### src/rtl/xswitch_pkg.sv
// Shared definitions for the xswitch port feeders, the switch itself and its benches.
package xswitch_pkg;

  localparam int XSW_DATA_W = 8;
  localparam int XSW_ADDR_W = 2;

  typedef struct packed {
    logic [XSW_ADDR_W-1:0] addr;
    logic [XSW_DATA_W-1:0] data;
  } xsw_word_t;

  typedef enum logic [0:0] {
    TX_EMPTY   = 1'b0,
    TX_PRESENT = 1'b1
  } tx_state_e;

endpackage

### src/rtl/xswitch_tx_fifo.sv
// DEPTH-entry first-word-fall-through FIFO: rd_data always shows the oldest entry.
module xswitch_tx_fifo
  import xswitch_pkg::*;
#(
  parameter int W     = XSW_ADDR_W + XSW_DATA_W,
  parameter int DEPTH = 4
) (
  input  logic                       clk,
  input  logic                       rst_n,
  input  logic                       wr_en,
  input  logic [W-1:0]               wr_data,
  input  logic                       rd_en,
  output logic [W-1:0]               rd_data,
  output logic [$clog2(DEPTH):0]     count,
  output logic                       full,
  output logic                       empty
);

  localparam int AW = $clog2(DEPTH);

  logic [W-1:0]  mem_q [DEPTH];
  logic [AW-1:0] wr_ptr_q, wr_ptr_d;
  logic [AW-1:0] rd_ptr_q, rd_ptr_d;
  logic [AW:0]   count_q, count_d;
  logic          wr_ok, rd_ok;

  assign full  = (count_q == (AW+1)'(DEPTH));
  assign empty = (count_q == '0);
  assign count = count_q;
  assign wr_ok = wr_en && !full;
  assign rd_ok = rd_en && !empty;

  assign rd_data = mem_q[rd_ptr_q];

  always_comb begin
    wr_ptr_d = wr_ptr_q;
    rd_ptr_d = rd_ptr_q;
    count_d  = count_q;
    if (wr_ok) wr_ptr_d = wr_ptr_q + 1'b1;
    if (rd_ok) rd_ptr_d = rd_ptr_q + 1'b1;
    case ({wr_ok, rd_ok})
      2'b10:   count_d = count_q + 1'b1;
      2'b01:   count_d = count_q - 1'b1;
      default: count_d = count_q;
    endcase
  end

  // Storage is not reset; the pointers and count define which entries are live.
  always_ff @(posedge clk) begin
    if (wr_ok) mem_q[wr_ptr_q] <= wr_data;
  end

  always_ff @(posedge clk or negedge rst_n) begin
    if (!rst_n) begin
      wr_ptr_q <= '0;
      rd_ptr_q <= '0;
      count_q  <= '0;
    end else begin
      wr_ptr_q <= wr_ptr_d;
      rd_ptr_q <= rd_ptr_d;
      count_q  <= count_d;
    end
  end

endmodule

### src/rtl/xswitch_port_tx.sv
// Transmit feeder for one xswitch input port: buffers producer words and presents
// them on a valid_in/rcv_rdy handshake, with a sent-word counter and stall watchdog.
module xswitch_port_tx
  import xswitch_pkg::*;
#(
  parameter int DATA_W    = XSW_DATA_W,
  parameter int ADDR_W    = XSW_ADDR_W,
  parameter int DEPTH     = 4,
  parameter int STALL_MAX = 255
) (
  input  logic              clk,
  input  logic              reset,
  input  logic              push_valid,
  output logic              push_ready,
  input  logic [DATA_W-1:0] push_data,
  input  logic [ADDR_W-1:0] push_addr,
  output logic [DATA_W-1:0] data_in,
  output logic [ADDR_W-1:0] addr_in,
  output logic              valid_in,
  input  logic              rcv_rdy,
  output logic [15:0]       sent_cnt,
  output logic              stall_err,
  input  logic              err_clr,
  output logic              tx_state
);

  // Handshake: a word moves when valid/ready are both high at a rising edge.
  // valid_in, once high, holds with stable data until rcv_rdy takes the word.
  localparam int W  = ADDR_W + DATA_W;
  localparam int AW = $clog2(DEPTH);
  localparam int SW = $clog2(STALL_MAX + 1);
  localparam logic [0:0]    S_EMPTY   = 1'(TX_EMPTY);
  localparam logic [0:0]    S_PRESENT = 1'(TX_PRESENT);
  localparam logic [AW:0]   CNT_ONE   = (AW+1)'(1);
  localparam logic [SW-1:0] STALL_LIM = SW'(STALL_MAX);
  localparam logic [SW-1:0] STALL_PRE = SW'(STALL_MAX - 1);

  logic [0:0]    state_q, state_d;
  logic [15:0]   sent_q, sent_d;
  logic [SW-1:0] stall_q, stall_d;
  logic          err_q, err_d;
  logic          stall_set;

  logic [W-1:0]  head_word;
  logic [AW:0]   fifo_count;
  logic          fifo_full, fifo_empty;
  logic          push_fire, xfer;

  // push_ready depends on the stored count only, never on rcv_rdy.
  assign push_ready = !fifo_full;
  assign push_fire  = push_valid && push_ready;
  assign valid_in   = (state_q == S_PRESENT);
  assign xfer       = valid_in && rcv_rdy;
  assign {addr_in, data_in} = valid_in ? head_word : '0;

  assign sent_cnt  = sent_q;
  assign stall_err = err_q;
  assign tx_state  = state_q;

  xswitch_tx_fifo #(
    .W     (W),
    .DEPTH (DEPTH)
  ) u_fifo (
    .clk     (clk),
    .rst_n   (reset),
    .wr_en   (push_fire),
    .wr_data ({push_addr, push_data}),
    .rd_en   (xfer),
    .rd_data (head_word),
    .count   (fifo_count),
    .full    (fifo_full),
    .empty   (fifo_empty)
  );

  always_comb begin
    state_d = state_q;
    case (state_q)
      S_EMPTY:   if (push_fire || !fifo_empty) state_d = S_PRESENT;
      S_PRESENT: if (xfer && !push_fire && fifo_count == CNT_ONE) state_d = S_EMPTY;
      default:   state_d = S_EMPTY;
    endcase
  end

  // Watchdog flags only the cycle the run reaches the limit; a saturated run cannot re-set it.
  always_comb begin
    stall_d   = stall_q;
    stall_set = 1'b0;
    if (!valid_in || xfer) begin
      stall_d = '0;
    end else if (stall_q != STALL_LIM) begin
      stall_d = stall_q + 1'b1;
      if (stall_q == STALL_PRE) stall_set = 1'b1;
    end
    err_d = stall_set ? 1'b1 : (err_clr ? 1'b0 : err_q);
    sent_d = xfer ? sent_q + 16'd1 : sent_q;
  end

  always_ff @(posedge clk or negedge reset) begin
    if (!reset) begin
      state_q <= S_EMPTY;
      sent_q  <= '0;
      stall_q <= '0;
      err_q   <= 1'b0;
    end else begin
      state_q <= state_d;
      sent_q  <= sent_d;
      stall_q <= stall_d;
      err_q   <= err_d;
    end
  end

endmodule

### config.mk
export PLATFORM = asap7
export DESIGN_NAME = xswitch_port_tx
export DESIGN_NICKNAME = d
export VERILOG_FILES = /design/src/rtl/xswitch_pkg.sv /design/src/rtl/xswitch_tx_fifo.sv /design/src/rtl/xswitch_port_tx.sv
export SDC_FILE = /design/constraint.sdc
export NUM_CORES = 1
export LEC_CHECK = 0
export BUFFER_PORTS_ARGS = -buffer_cell BUFx2_ASAP7_75t_R
export CORE_MARGIN = 1
export CORE_UTILIZATION = 53
export CORNER = BC
export CTS_CLUSTER_SIZE = 12
export DETAILED_ROUTE_END_ITERATION = 6
export PLACE_DENSITY = 0.81
export SLEW_MARGIN = 10
export SYNTH_ARGS = -nofsm -noshare
export SYNTH_HDL_FRONTEND = slang
export SYNTH_SLANG_ARGS = --single-unit
### constraint.sdc
# times in ps, capacitances in fF
create_clock -name clk -period 295 [get_ports clk]
set_input_delay 29.5 -clock clk [delete_from_list [all_inputs] [get_ports clk]]
set_output_delay 29.5 -clock clk [all_outputs]
set_load 2 [all_outputs]
==> qor.csv, run 1 <==
metric,value,unit
dr.pass1.iters,4,
ys_ff_latch,73,
synth_largest_area_cell,DFFASRHQNx1,
cpPeakStageDelay,68,ps
synth_area_leaders,"DFFASRHQNx1, DFFHQNx1, AO21x1",
worstPathMaxFanout,11,
dieWidth,12.0,um
finalNonFillerCells,547,
wl_m3,458,um
crit_path_start,u_fifo.rd_ptr_q[1],
status,completed,
cts_tree,built,
route.detailed.drc,0,
setup_violations,0,
worst_slew_pin_slew,122,ps
die_h,12.0,um
boundaryPins,45,
num_antenna_cells,0,
cp.required,266,ps
fin_crit,259,ps
reg2reg_from,u_fifo.count[0],
grtUsagem3,17.0,%
rows,36,
wire_per_inst,1.70,um
areaGrowthSynthToFinish,13.5,%
drtIter0Drc,79,
utilization,61.9,%
yosys_warnings,1,
relSlewSlack,62.0,%
n_fill_cell,490,
finalWirelength,932,um
syn_area,52.6,um^2
skew,4.19,ps
netlist-cell-type-count,30,
core,96.6,um^2
wl_m4,89,um
top_usage_layer,M2,
vias,3637,
finalMaxSlewViolations,0,
p_total,1830,uW
hold_class,input port to async pin,
seq_area_frac_synth,45.9,%
postRouteAntennaNets,0,
io_buffers,44,
vdd_drop_max,0.00818,V
grt_usage,8.50,%
rsz0062_at_grt,no,
fmax,3.86,GHz
numClockSinks,73,
place_congestion,0.548,
synth.avg_cell_area,0.133,um^2
finalSetupTns,0,ps
cts_hold_buf,5,
root_buffer,BUFx2,
fin_area,59.8,um^2
synth_ff_type,DFFHQNx1,
p_leak,0.0322,uW
synth_top_area_share,23.8,%
path_buf_inv,2,
viasPerCell,6.65,
clk_path_buf_depth,2,
worstSetupEndpoint,data_in[3],
cts_made_buffers,9,
critical-path-top-delay-family,flip-flops,
critPathKind,flop to output port,
multi_input_area,23.4,um^2
fin_crit_sh,87.8,%
place_area,57.9,um^2
drive_above_1_share,29.9,%
grt_pass1_vias,3409,
cp.arrival,229,ps
placedCellCount,526,
globalRouteOverflowTotal,0,
postSynth.asyncResetShare,45.2,%
path_cells,"INVx1, OA211x2, OA21x2, BUFx2",
worstRegToRegCells,5,
regToRegSetupSlack,64,ps
grt_use_m2,19.2,%
nets,485,
place_hpwl,644,um
worst-path-stages,4,
clk_pin_slew_worst_paths,28,ps
postCtsSetupBuffers,0,
cts-resized-gates,0,
powerDensity,30600,nW/um^2
rr_endpoint,u_fifo.wr_ptr_q[1],
startpoint_type,flop,
finalHoldViolCount,0,
cts_max_level,3,
grt_use_m4,2.27,%
worst_setup_path_end_kind,output port,
netlist_instances,397,
register_area,24.2,um^2
grt_pass1_wl,1560,um
start_util,54.5,%
max_cap_violations,0,
slowest_stage,DFFASRHQNx1,
die_area,143,um^2
clk_latency,48,ps
wl_m2,346,um
grt_start_max_net_pins,34,
[layer usage]
metal / vias to the layer above / share of wire (%)
M1: 1425 / -
M2: 1941 / 37
M3: 225 / 49
M4: 46 / 9.5
M5: 0 / 4.1
M6: 0 / 0
M7: - / 0
[Yosys cell counts, types with 6 or more instances]
master and number:
AND2x2 6, AND3x1 41, AO21x1 45, AOI21x1 6, BUFx2 20, DFFASRHQNx1 33
DFFHQNx1 40, INVx1 71, NAND2x1 26, OA211x2 25, OA21x2 13, OR3x1 14
OR5x1 9, XNOR2x2 12
[cell families after synthesis]
family,after synthesis,synth area share (%)
buf+inv,95,9.58
simple gates,116,20.6
flops,73,45.9
compound gates,94,18.2
xor+xnor,18,5.62
other cells,1,0.0831
[where the power goes]
part,switching [uW],internal (uW),total [uW]
clock,142,97.0,239
sequential,117,608,725
combinational,411,451,862
[registers in the layout (all words and copies together) (netlist names)]
name	count
u_fifo.count	3
u_fifo.mem_q	40
stall_err	1
u_fifo.rd_ptr_q	2
sent_cnt	16
tx_state	1
u_fifo.wr_ptr_q	2
stall_q	8
[worst min-delay path by stage]
stage | startpoint | slack, ps | cells past startpoint | endpoint
2_1_floorplan | reset | 13 | 0 | sent_cnt[0]
3_3_place_gp | err_clr | 36 | 2 | stall_err
5_1_grt | push_data[6] | 1 | 3 | u_fifo.mem_q[1][6]
4_1_cts | push_data[6] | 3 | 3 | u_fifo.mem_q[1][6]
3_5_place_dp | err_clr | 36 | 2 | stall_err
6_report | reset | 1 | 2 | stall_q[5]
[cells in the final DEF, fill, tap and decap left out, types with 9 or more instances in the layout]
| cell type | Yosys | layout |
|---|---|---|
| AND3x1 | 41 | 41 |
| AO21x1 | 45 | 45 |
| BUFx2 | 20 | 58 |
| DFFASRHQNx1 | 33 | 33 |
| DFFHQNx1 | 40 | 40 |
| INVx1 | 71 | 71 |
| NAND2x1 | 26 | 26 |
| OA211x2 | 25 | 25 |
| OA21x2 | 13 | 13 |
| OR3x1 | 14 | 14 |
| OR5x1 | 9 | 9 |
| TIEHIx1 | 1 | 33 |
| XNOR2x2 | 12 | 12 |
[cell type report]
class	instances	area share [%]
clock buffer	10	1.83
clock inverter	6	0.756
inverter	72	5.37
multi-input combinational	228	39.1
sequential	73	40.4
tap	72	3.51
tie	33	2.42
timing repair buffer	53	6.56
[through the flow]
stage / hold WS, ps / worst slack, ps
floorplan: 12.6 / 110
global placement: 35.7 / 78.6
detailed placement: 36.0 / 74.7
CTS: 2.91 / 35.0
global route: 1.46 / 28.9
finish: 1.42 / 36.0
No activity file was read; power rests on OpenSTA's default activity.
==> inputs of run 2 (changes only) <==
--- a/config.mk
+++ b/config.mk
@@ -11,6 +11,7 @@
 export CORNER = BC
 export CTS_CLUSTER_SIZE = 12
 export DETAILED_ROUTE_END_ITERATION = 6
+export HOLD_SLACK_MARGIN = 2.0
 export PLACE_DENSITY = 0.81
 export SLEW_MARGIN = 10
 export SYNTH_ARGS = -nofsm -noshare
==> run 2 against run 1 <==
First-iteration DRC count is 8.9% lower. Hold slack worse by 0.31 ps. Sequential cell count stayed put.
==> qor.csv, run 2 (synthesis gave the netlist of run 1 again) <==
metric,value,unit,change
top_register,u_fifo.mem_q,,
utilization,62.0,%,+0.15 points
fmax,3.88,GHz,+0.37%
max_cap_violations,0,,unchanged
io_buffers,44,,unchanged
dieWidth,12.0,um,unchanged
clk_pin_slew_worst_paths,29,ps,about the same
globalRouteOverflowTotal,0,,unchanged
cp.required,266,ps,about the same
num_antenna_cells,0,,unchanged
startpoint_type,flop,,
relSlewSlack,61.9,%,about the same
critPathKind,flop to output port,,
cp.arrival,229,ps,about the same
top_layer,M5,,
cts_max_level,3,,unchanged
cts_tree,built,,
worstRegToRegCells,5,,unchanged
rr_endpoint,u_fifo.wr_ptr_q[1],,
powerDensity,30500,nW/um^2,-0.17%
drive_above_1_share,30.2,%,+0.29 points
layout_commonest_cell,INVx1,,
postRouteAntennaNets,0,,unchanged
skew,4.01,ps,-0.186 ps
grt_usage,8.50,%,unchanged
fin_crit_sh,87.5,%,-0.32 points
cts_made_buffers,9,,unchanged
die_area,143,um^2,unchanged
reg2reg_from,u_fifo.count[0],,
wl_m2,348,um,+0.58%
wire_per_inst,1.70,um,about the same
core,96.6,um^2,unchanged
worst_setup_path_end_kind,output port,,
setup_violations,0,,unchanged
viasPerCell,6.65,,about the same
regToRegSetupSlack,65,ps,about the same
finalHoldViolCount,0,,unchanged
finalSetupTns,0,ps,unchanged
place_hpwl,644,um,unchanged
wl_m3,459,um,+0.22%
rows,36,,unchanged
boundaryPins,45,,unchanged
rsz0062_at_grt,no,,
wl_m4,91,um,+2.2%
areaGrowthSynthToFinish,13.8,%,
grt_start_max_net_pins,34,,unchanged
clk_path_buf_depth,2,,unchanged
finalWirelength,935,um,+0.32%
grt_pass1_vias,3409,,unchanged
status,completed,,
root_buffer,BUFx2,,
vdd_drop_max,0.00818,V,about the same
fin_crit,258,ps,-0.954 ps
dr.pass1.iters,4,,unchanged
finalMaxSlewViolations,0,,unchanged
drtIter0Drc,72,,-8.9%
route.detailed.drc,0,,unchanged
grt_pass1_wl,1560,um,unchanged
worst_slew_pin_slew,122,ps,+0.140 ps
p_leak,0.0323,uW,+0.27%
nets,487,,+0.41%
worstPathMaxFanout,11,,unchanged
vias,3650,,+0.36%
die_h,12.0,um,unchanged
clk_latency,48,ps,about the same
postCtsSetupBuffers,0,,unchanged
final_cell_mix,"INVx1, BUFx2, AO21x1, AND3x1, DFFHQNx1",,
hold_class,input port to async pin,,
numClockSinks,73,,unchanged
largest_reg_flops,40,,unchanged
place_congestion,0.548,,unchanged
start_util,54.5,%,unchanged
run 2: worst max path at each step:
stage                                     to               start  cells past startpoint
final                             data_in[3]  u_fifo.rd_ptr_q[1]                      4
after global routing              data_in[3]  u_fifo.rd_ptr_q[1]                      4
after CTS                         data_in[3]  u_fifo.rd_ptr_q[1]                      4
after detailed placement  u_fifo.mem_q[3][9]     u_fifo.count[0]                      5
after global placement    u_fifo.mem_q[3][9]     u_fifo.count[0]                      5
after floorplan           u_fifo.mem_q[2][8]     u_fifo.count[0]                      6
run 2: final cells by class:
cell class                      instances  area [um^2]
Clock buffer                           10         1.09
Clock inverter                          6        0.452
Fill cell                             487         36.7
Inverter                               72         3.21
Multi-Input combinational cell        228         23.4
Sequential cell                        73         24.2
Tap cell                               72         2.10
Tie cell                               33         1.44
Timing Repair Buffer                   55         4.07
run 2: metal layers:
layer | global-route usage (%) | vias to the layer above
M1 | - | 1429
M2 | 19.2 | 1941
M3 | 17.0 | 238
M4 | 2.27 | 42
M5 | 3.34 | 0
M6 | 0 | 0
M7 | 0 | -
run 2: metrics by stage:
stage	worst slack, ps	power (uW)	instances	instance area, um^2	hold slack (ps)
6_report	37.0	1830	549	59.9	1.11
5_1_grt	28.9	1890	549	59.9	2.23
4_1_cts	35.0	1830	547	59.8	2.91
3_5_place_dp	74.7	1600	526	57.9	36.0
3_3_place_gp	78.6	1590	526	57.9	35.7
2_1_floorplan	110	1450	429	54.0	12.6
run 2: critical path: stages (launching register included):
cell and delay (ps):
DFFASRHQNx1 68, INVx1 37, OA211x2 42, OA21x2 17, BUFx2 15
run 2: where the power goes:
part	leakage [uW]	internal, uW	switching, uW	total, uW
clock	0.00116	97.0	143	240
combinational	0.0211	451	412	863
sequential	0.0101	608	117	725
total	0.0323	1160	671	1830
run 2: what timing repair did:
| item | in CTS | in global routing |
|---|---|---|
| endpoints found under the hold margin | 36 | 2 |
| hold buffers | 5 | 2 |
| gates resized for setup | 0 | 0 |
